## src/rtl/mem_arb_pkg.sv

```systemverilog
// Shared types for the memory-port arbiter: requester identity and the
// per-access tag that travels alongside each in-flight request.
package mem_arb_pkg;

  typedef enum logic {
    OWN_IF = 1'b0,
    OWN_D  = 1'b1
  } owner_t;

  typedef struct packed {
    logic   valid;
    owner_t owner;
    logic   is_read;
    logic   killed;
  } tag_t;

endpackage

```

## src/rtl/mem_port_arbiter_if.sv

```systemverilog
// Bundle of fetch, data and memory-side signals around the port arbiter.
// slave: the arbiter's view; master: requesters plus memory.
interface mem_port_arbiter_if #(
  parameter int AW = 32,
  parameter int DW = 32
);
  logic            if_req;
  logic [AW-1:0]   if_addr;
  logic            if_flush;
  logic            if_grant;
  logic            if_rvalid;
  logic [DW-1:0]   if_rdata;
  logic            d_req;
  logic            d_we;
  logic [DW/8-1:0] d_be;
  logic [AW-1:0]   d_addr;
  logic [DW-1:0]   d_wdata;
  logic            d_grant;
  logic            d_rvalid;
  logic [DW-1:0]   d_rdata;
  logic            mem_en;
  logic            mem_we;
  logic [DW/8-1:0] mem_be;
  logic [AW-1:0]   mem_addr;
  logic [DW-1:0]   mem_wdata;
  logic [DW-1:0]   mem_rdata;

  modport slave (
    input  if_req, if_addr, if_flush, d_req, d_we, d_be, d_addr, d_wdata, mem_rdata,
    output if_grant, if_rvalid, if_rdata, d_grant, d_rvalid, d_rdata,
           mem_en, mem_we, mem_be, mem_addr, mem_wdata
  );

  modport master (
    output if_req, if_addr, if_flush, d_req, d_we, d_be, d_addr, d_wdata, mem_rdata,
    input  if_grant, if_rvalid, if_rdata, d_grant, d_rvalid, d_rdata,
           mem_en, mem_we, mem_be, mem_addr, mem_wdata
  );
endinterface

```

## src/rtl/mem_arb_tag_pipe.sv

```systemverilog
// Two-stage tag shift register matching the 2-cycle memory latency, with
// fetch-flush kill applied to both stages and to the entry being loaded.
module mem_arb_tag_pipe
  import mem_arb_pkg::*;
(
  input  logic clk,
  input  logic rst,
  input  logic flush_i,
  input  tag_t tag_i,
  output logic if_rvalid_o,
  output logic d_rvalid_o
);

  tag_t tag_p0_q, tag_p0_d;
  tag_t tag_p1_q, tag_p1_d;

  always_comb begin
    tag_p0_d = tag_i;
    tag_p1_d = tag_p0_q;
    if (flush_i && tag_i.owner == OWN_IF)    tag_p0_d.killed = 1'b1;
    if (flush_i && tag_p0_q.owner == OWN_IF) tag_p1_d.killed = 1'b1;
  end

  always_ff @(posedge clk) begin
    if (rst) begin
      tag_p0_q <= '0;
      tag_p1_q <= '0;
    end else begin
      tag_p0_q <= tag_p0_d;
      tag_p1_q <= tag_p1_d;
    end
  end

  // Output stage: a flush in the presenting cycle kills the fetch response too.
  always_comb begin
    if_rvalid_o = ~rst & tag_p1_q.valid & (tag_p1_q.owner == OWN_IF) &
                  ~tag_p1_q.killed & ~flush_i;
    d_rvalid_o  = ~rst & tag_p1_q.valid & (tag_p1_q.owner == OWN_D) & tag_p1_q.is_read;
  end

endmodule

```

## src/rtl/mem_port_arbiter.sv

```systemverilog
// Single-port memory arbiter between instruction fetch and load/store.
// Optional anti-starvation for fetch is enabled with `define ARB_FAIR_EN.
module mem_port_arbiter
  import mem_arb_pkg::*;
#(
  parameter int AW         = 32,
  parameter int DW         = 32,
  parameter int STARVE_MAX = 4
) (
  input  logic               clk,
  input  logic               rst,
  mem_port_arbiter_if.slave  bus
);

  logic if_grant, d_grant, force_if;
  tag_t new_tag;

`ifdef ARB_FAIR_EN
  localparam int CW = $clog2(STARVE_MAX + 1);
  logic [CW-1:0] starve_q, starve_d;

  assign force_if = bus.if_req & bus.d_req & (starve_q == CW'(STARVE_MAX));

  always_comb begin
    starve_d = starve_q;
    if (!bus.if_req || if_grant) starve_d = '0;
    else if (d_grant)            starve_d = starve_q + CW'(1);
  end

  always_ff @(posedge clk) begin
    if (rst) starve_q <= '0;
    else     starve_q <= starve_d;
  end
`else
  logic unused_starve;
  assign unused_starve = ^STARVE_MAX;
  assign force_if      = 1'b0;
`endif

  assign d_grant      = ~rst & bus.d_req & ~force_if;
  assign if_grant     = ~rst & bus.if_req & ~d_grant;
  assign bus.d_grant  = d_grant;
  assign bus.if_grant = if_grant;

  always_comb begin
    bus.mem_en    = if_grant | d_grant;
    bus.mem_we    = 1'b0;
    bus.mem_be    = '0;
    bus.mem_addr  = '0;
    bus.mem_wdata = '0;
    if (d_grant) begin
      bus.mem_we    = bus.d_we;
      bus.mem_be    = bus.d_be;
      bus.mem_addr  = bus.d_addr;
      bus.mem_wdata = bus.d_wdata;
    end else if (if_grant) begin
      bus.mem_be    = '1;
      bus.mem_addr  = bus.if_addr;
    end
  end

  always_comb begin
    new_tag.valid   = if_grant | d_grant;
    new_tag.owner   = d_grant ? OWN_D : OWN_IF;
    new_tag.is_read = d_grant ? ~bus.d_we : 1'b1;
    new_tag.killed  = 1'b0;
  end

  mem_arb_tag_pipe u_tag_pipe (
    .clk         (clk),
    .rst         (rst),
    .flush_i     (bus.if_flush),
    .tag_i       (new_tag),
    .if_rvalid_o (bus.if_rvalid),
    .d_rvalid_o  (bus.d_rvalid)
  );

  assign bus.if_rdata = bus.mem_rdata;
  assign bus.d_rdata  = bus.mem_rdata;

endmodule

```

## src/flat_wrapper.sv

```systemverilog
// flat-port wrapper written by rule: the top's interface ports become plain ports
module mem_port_arbiter_flat import mem_arb_pkg::*;
#(
  parameter int AW         = 32,
  parameter int DW         = 32,
  parameter int STARVE_MAX = 4
)
  (clk, rst, bus_if_req, bus_if_addr, bus_if_flush, bus_d_req, bus_d_we, bus_d_be, bus_d_addr, bus_d_wdata, bus_mem_rdata, bus_if_grant, bus_if_rvalid, bus_if_rdata, bus_d_grant, bus_d_rvalid, bus_d_rdata, bus_mem_en, bus_mem_we, bus_mem_be, bus_mem_addr, bus_mem_wdata);
  mem_port_arbiter_if #(.AW(AW), .DW(DW)) bus_i ();
  input  logic clk;
  input  logic rst;
  input wire logic [$bits(bus_i.if_req)-1:0] bus_if_req;
  input wire logic [$bits(bus_i.if_addr)-1:0] bus_if_addr;
  input wire logic [$bits(bus_i.if_flush)-1:0] bus_if_flush;
  input wire logic [$bits(bus_i.d_req)-1:0] bus_d_req;
  input wire logic [$bits(bus_i.d_we)-1:0] bus_d_we;
  input wire logic [$bits(bus_i.d_be)-1:0] bus_d_be;
  input wire logic [$bits(bus_i.d_addr)-1:0] bus_d_addr;
  input wire logic [$bits(bus_i.d_wdata)-1:0] bus_d_wdata;
  input wire logic [$bits(bus_i.mem_rdata)-1:0] bus_mem_rdata;
  output wire logic [$bits(bus_i.if_grant)-1:0] bus_if_grant;
  output wire logic [$bits(bus_i.if_rvalid)-1:0] bus_if_rvalid;
  output wire logic [$bits(bus_i.if_rdata)-1:0] bus_if_rdata;
  output wire logic [$bits(bus_i.d_grant)-1:0] bus_d_grant;
  output wire logic [$bits(bus_i.d_rvalid)-1:0] bus_d_rvalid;
  output wire logic [$bits(bus_i.d_rdata)-1:0] bus_d_rdata;
  output wire logic [$bits(bus_i.mem_en)-1:0] bus_mem_en;
  output wire logic [$bits(bus_i.mem_we)-1:0] bus_mem_we;
  output wire logic [$bits(bus_i.mem_be)-1:0] bus_mem_be;
  output wire logic [$bits(bus_i.mem_addr)-1:0] bus_mem_addr;
  output wire logic [$bits(bus_i.mem_wdata)-1:0] bus_mem_wdata;
  assign bus_i.if_req = bus_if_req;
  assign bus_i.if_addr = bus_if_addr;
  assign bus_i.if_flush = bus_if_flush;
  assign bus_i.d_req = bus_d_req;
  assign bus_i.d_we = bus_d_we;
  assign bus_i.d_be = bus_d_be;
  assign bus_i.d_addr = bus_d_addr;
  assign bus_i.d_wdata = bus_d_wdata;
  assign bus_i.mem_rdata = bus_mem_rdata;
  assign bus_if_grant = bus_i.if_grant;
  assign bus_if_rvalid = bus_i.if_rvalid;
  assign bus_if_rdata = bus_i.if_rdata;
  assign bus_d_grant = bus_i.d_grant;
  assign bus_d_rvalid = bus_i.d_rvalid;
  assign bus_d_rdata = bus_i.d_rdata;
  assign bus_mem_en = bus_i.mem_en;
  assign bus_mem_we = bus_i.mem_we;
  assign bus_mem_be = bus_i.mem_be;
  assign bus_mem_addr = bus_i.mem_addr;
  assign bus_mem_wdata = bus_i.mem_wdata;
  mem_port_arbiter #(.AW(AW), .DW(DW), .STARVE_MAX(STARVE_MAX)) u_core (.clk(clk), .rst(rst), .bus(bus_i));
endmodule
```

## config.mk

```make
export PLATFORM = ihp-sg13g2
export DESIGN_NAME = mem_port_arbiter_flat
export DESIGN_NICKNAME = d
export VERILOG_FILES = /design/src/rtl/mem_arb_pkg.sv /design/src/rtl/mem_port_arbiter_if.sv /design/src/rtl/mem_arb_tag_pipe.sv /design/src/rtl/mem_port_arbiter.sv /design/src/flat_wrapper.sv
export SDC_FILE = /design/constraint.sdc
export NUM_CORES = 1
export LEC_CHECK = 0
export ABC_AREA = 1
export BUFFER_PORTS_ARGS = -buffer_cell sg13g2_buf_2
export CORE_MARGIN = 25
export CORE_UTILIZATION = 33
export CTS_BUF_LIST = sg13g2_buf_8
export DETAILED_ROUTE_END_ITERATION = 6
export MAX_ROUTING_LAYER = Metal4
export PLACE_DENSITY_LB_ADDON = 0.1
export SLEW_MARGIN = 20
export SYNTH_ARGS = -nofsm -noshare
export SYNTH_HDL_FRONTEND = slang
export SYNTH_HIERARCHICAL = 1
export SYNTH_SLANG_ARGS = --single-unit
```

## constraint.sdc

```tcl
create_clock -name clk -period 1.4 [get_ports clk]
set_clock_uncertainty 0.05 [all_clocks]
set_input_delay 0 -clock clk [delete_from_list [all_inputs] [get_ports clk]]
set_output_delay 0 -clock clk [all_outputs]
set_load 0.01 [all_outputs]
```

==> Flow_metrics.wiki <==
{| class="wikitable"
! Metric !! Value
|-
| Run status || completed
|-
| Post-route clock period utilization || 88.03%
|-
| Fraction of post-synthesis cell area in the top cell type by area || 20.44%
|-
| Post-DRT Antenna Nets || 0
|-
| Gate family responsible for the most delay along the worst path || buffers and inverters
|-
| Fraction of layout cells with a size suffix above 1 || 44.76%
|-
| Endpoint with the worst hold slack || u_core/u_tag_pipe/tag_p1_q[0]
|-
| Slowest cell delay on critical path || 0.36 ns
|-
| Dominant combinational cell family by area after synthesis || simple AND/OR/NAND/NOR gates
|-
| Layout overhead on the synthesized area || 71.04%
|-
| Worst hold start || bus_if_flush
|-
| Boundary pin count || 276
|-
| Cell at the root of the clock tree || buf_8
|-
| Last weighted congestion value of the routability-driven placer || 0.7826
|-
| Area occupied by multi-input gates || 1272 um2
|-
| Maximum vdd ir drop || 2.011 mV
|-
| Register cell area after layout || 391.9 um2
|-
| Cts repair resizes || 0
|-
| PnR Total Power || 960.7 uW
|-
| Most used cells in the layout excluding fill and tap cells || buf_2, nand2_1, nor2b_1
|-
| TritonCTS Sinks || 8
|-
| Via count of the first global-routing pass || 2,102
|-
| Number of failing hold endpoints at the final stage || 0
|-
| Flop and latch count out of synthesis || 8
|-
| Final HPWL DP || 9419 um
|-
| Core Area || 7105 um2
|-
| Synthesized-area fraction occupied by xor and xnor cells || 0%
|-
| Sort of element at the end of the critical path || output port
|-
| Slew @ Worst Pin || 0.1512 ns
|-
| Overall via count from detail_route || 1,930
|-
| Crit Path Category || primary input to output port
|-
| Unrepaired setup endpoints after global routing || false
|-
| Highest Clock Rate || 811.5 MHz
|-
| Routed Metal2 length || 7022 um
|-
| Internal power consumption || 705.1 uW
|-
| Input/output buffers || 179
|-
| Crit path top cell by count || buf_2
|-
| Final slew viol count || 0
|-
| Ratio of total power to cell area || 229.3 nW/um2
|-
| Clock Pin Slew Worst Setup and Hold Paths || 0.02 ns
|-
| Total of endpoints with negative setup slack in the final report || 0
|-
| Slowest-stage cell, CP || dlygate4sd3_1
|-
| Top Layer Used || Metal4
|-
| Fillers || 422
|-
| Portion of netlist area occupied by mux cells || 0%
|-
| Instance count of the mapped netlist || 254
|-
| Die outline area || 18,540 um2
|-
| Largest net degree at the start of global routing || 9
|-
| Die outline width || 136.2 um
|-
| Number of cells on the worst hold path || 3
|-
| Post-synthesis instance area || 2449 um2
|-
| Remaining DRCs || 0
|-
| Worst EP arrival || 1.18 ns
|-
| CTS buffer count || 3
|-
| Switching share of power || 26.59%
|-
| Fraction of the yosys area taken by sequential cells || 16.00%
|-
| Crit-path max FO || 8
|-
| Area of all placed cells without fillers || 4189 um2
|-
| Well tap count || 0
|-
| Number of max-fanout violations in the final report || 0
|-
| Routed Wire Length || 13,050 um
|-
| Number of antenna violations at the first check in global routing || 0
|-
| WL per Instance || 31.07 um
|-
| Routed length on Metal3 || 5825 um
|-
| Reported net switching power || 255.5 uW
|-
| Top cells by area in the synthesized netlist || nand2_1, buf_1, dfrbpq_1, nor2b_1, nand3_1
|-
| Synth Warn # || 5
|-
| Combinational share of power || 43.9%
|-
| Proportion of power drawn by the clock network || 22.5%
|-
| Number of cells on the worst reg-to-reg path || 3
|-
| Worst flop-to-flop path startpoint || u_core/u_tag_pipe/tag_p0_q[2]
|-
| Final Instance Count excl. Fillers || 420
|-
| Yosys top cell by area || nand2_1
|-
| Area fraction in compound gates after synthesis || 1.111%
|-
| Number of cells after detailed placement || 384
|-
| Flop2flop setup slack || 0.91 ns
|-
| Fraction of power consumed by sequential logic || 33.6%
|-
| Iter 0 DRT Violations || 108
|-
| Most common cell after layout, fill and taps aside || buf_2
|-
| Worst slew margin relative to its limit || 93.97%
|-
| Y dimension of the die || 136.2 um
|-
| Type of element launching the critical path || primary input
|-
| WP data required || 1.35 ns
|-
| Crit path cell chain || dlygate4sd3_1 > buf_2 > nor2_2 > buf_2 > buf_1 > nand3_1 > nand2_1 > buf_2
|-
| Clock tree from TritonCTS || built
|-
| Global-route wire length before repair || 17,370 um
|-
| GRT Residual Overflow || 0
|-
| Lkg Pwr || 216.7 nW
|-
| Maximum buffer depth of the clock tree || 2
|-
| Class of the worst hold path || primary input to flip-flop
|-
| End of the worst register-to-register path || u_core/u_tag_pipe/tag_p1_q[0]
|-
| Starting density of the core || 34.47%
|-
| Wire length on Metal4 || 200 um
|-
| Simple-Gate Fraction of Synth Area || 50.81%
|-
| Clock network latency to the later pin of the worst-skew pair || 0.12 ns
|-
| H-tree level count || 1
|-
| Final Net Count || 560
|-
| Buffering stage count on the worst path with inverters included || 5
|-
| Count of cell types in the netlist || 17
|-
| Max-Cap Viols || 0
|-
| Detailed-routing iteration count for the pre-antenna-repair pass || 4
|-
| Floorplan row count || 22
|-
| Total global routing track utilization || 12.61%
|-
| Final critical-path required period || 1.232 ns
|-
| Post-place instance area || 3580 um2
|-
| Per-instance average area after synthesis || 9.643 um2
|-
| Number of vias per cell after detailed routing || 4.595
|-
| Setup Total Neg Slack || 0 ns
|-
| Diodes inserted || 0
|}
==> through the flow <==
stage	utilization [%]	setup WS, ns	hold slack, ns
2_1_floorplan	-	0.8053	0.002717
3_3_place_gp	50.38	0.5551	-0.04995
3_5_place_dp	50.38	0.5443	-0.04995
4_1_cts	58.96	0.1631	0.02786
5_1_grt	58.96	0.06949	0.04300
6_report	58.96	0.1676	0.02461
==> power by group through the flow <==
stage | Sequential [mW] | Combinational, mW | Clock (mW)
3_3_place_gp | 0.325 | 0.323 | 0
2_1_floorplan | 0.325 | 0.205 | 0
6_report | 0.323 | 0.421 | 0.216
5_1_grt | 0.324 | 0.459 | 0.232
3_5_place_dp | 0.325 | 0.324 | 0
4_1_cts | 0.323 | 0.419 | 0.220
==> metal layers <==
metal / GRT usage (%) / vias to the layer above
Metal3: 14.81 / 46
Metal2: 21.76 / 846
Metal1: - / 1038
Metal4: 0.6081 / 0
Metal5: - / -
==> cell families (layout without fill, tap and decap cells) <==
| family | count (synthesis) | after routing |
|---|---|---|
| AND/OR/NAND/NOR | 153 | 153 |
| buffers and inverters | 88 | 247 |
| flip-flops | 8 | 8 |
| AO/OA/AOI/OAI | 3 | 3 |
| other | 2 | 9 |
==> state kept, by name, indices dropped and copies added (netlist names) <==
signal / count
u_core/u_tag_pipe/tag_p0_q: 4
u_core/u_tag_pipe/tag_p1_q: 4
==> worst reg2reg max path, stage by stage, from the launching register on <==
cell and delay [ns]:
dfrbpq_1 0.16, inv_1 0.04, nand2_1 0.05, a21oi_1 0.06
==> cell usage after synthesis <==
cell type	instances
dfrbpq_1	8
inv_4	2
nand2b_1	2
buf_8	5
tielo	1
nand2_1	69
tiehi	1
nor2_2	2
buf_1	64
nor2_1	12
inv_2	1
a21oi_1	2
nor2b_1	36
nand3_1	32
buf_4	8
inv_1	8
o21ai_1	1
==> how the worst max path moves through the flow <==
stage               from                            end  slack [ns]  cells after the start
2_1_floorplan  bus_d_req  u_core/u_tag_pipe/tag_p0_q[3]        0.81                      6
6_report             rst               bus_mem_addr[10]        0.17                      8
3_5_place_dp   bus_d_req               bus_mem_addr[16]        0.54                      8
3_3_place_gp         rst                bus_mem_addr[1]        0.56                      7
4_1_cts              rst               bus_mem_addr[13]        0.16                      8
5_1_grt              rst                bus_mem_addr[1]        0.07                      8
==> what timing repair did <==
item,in CTS,in global routing
hold endpoints to repair,65,0
endpoints found under the setup margin,0,0
hold buffers,33,0
setup buffers,0,0
==> cell type report <==
class	instances	area share, %
multi-input cells	156	30.36
clock buffers	3	1.689
repair buffers	233	55.31
flip-flops and latches	8	9.355
tie cells	9	1.559
inverters	11	1.732
No activity file was read; power rests on OpenSTA's default activity.
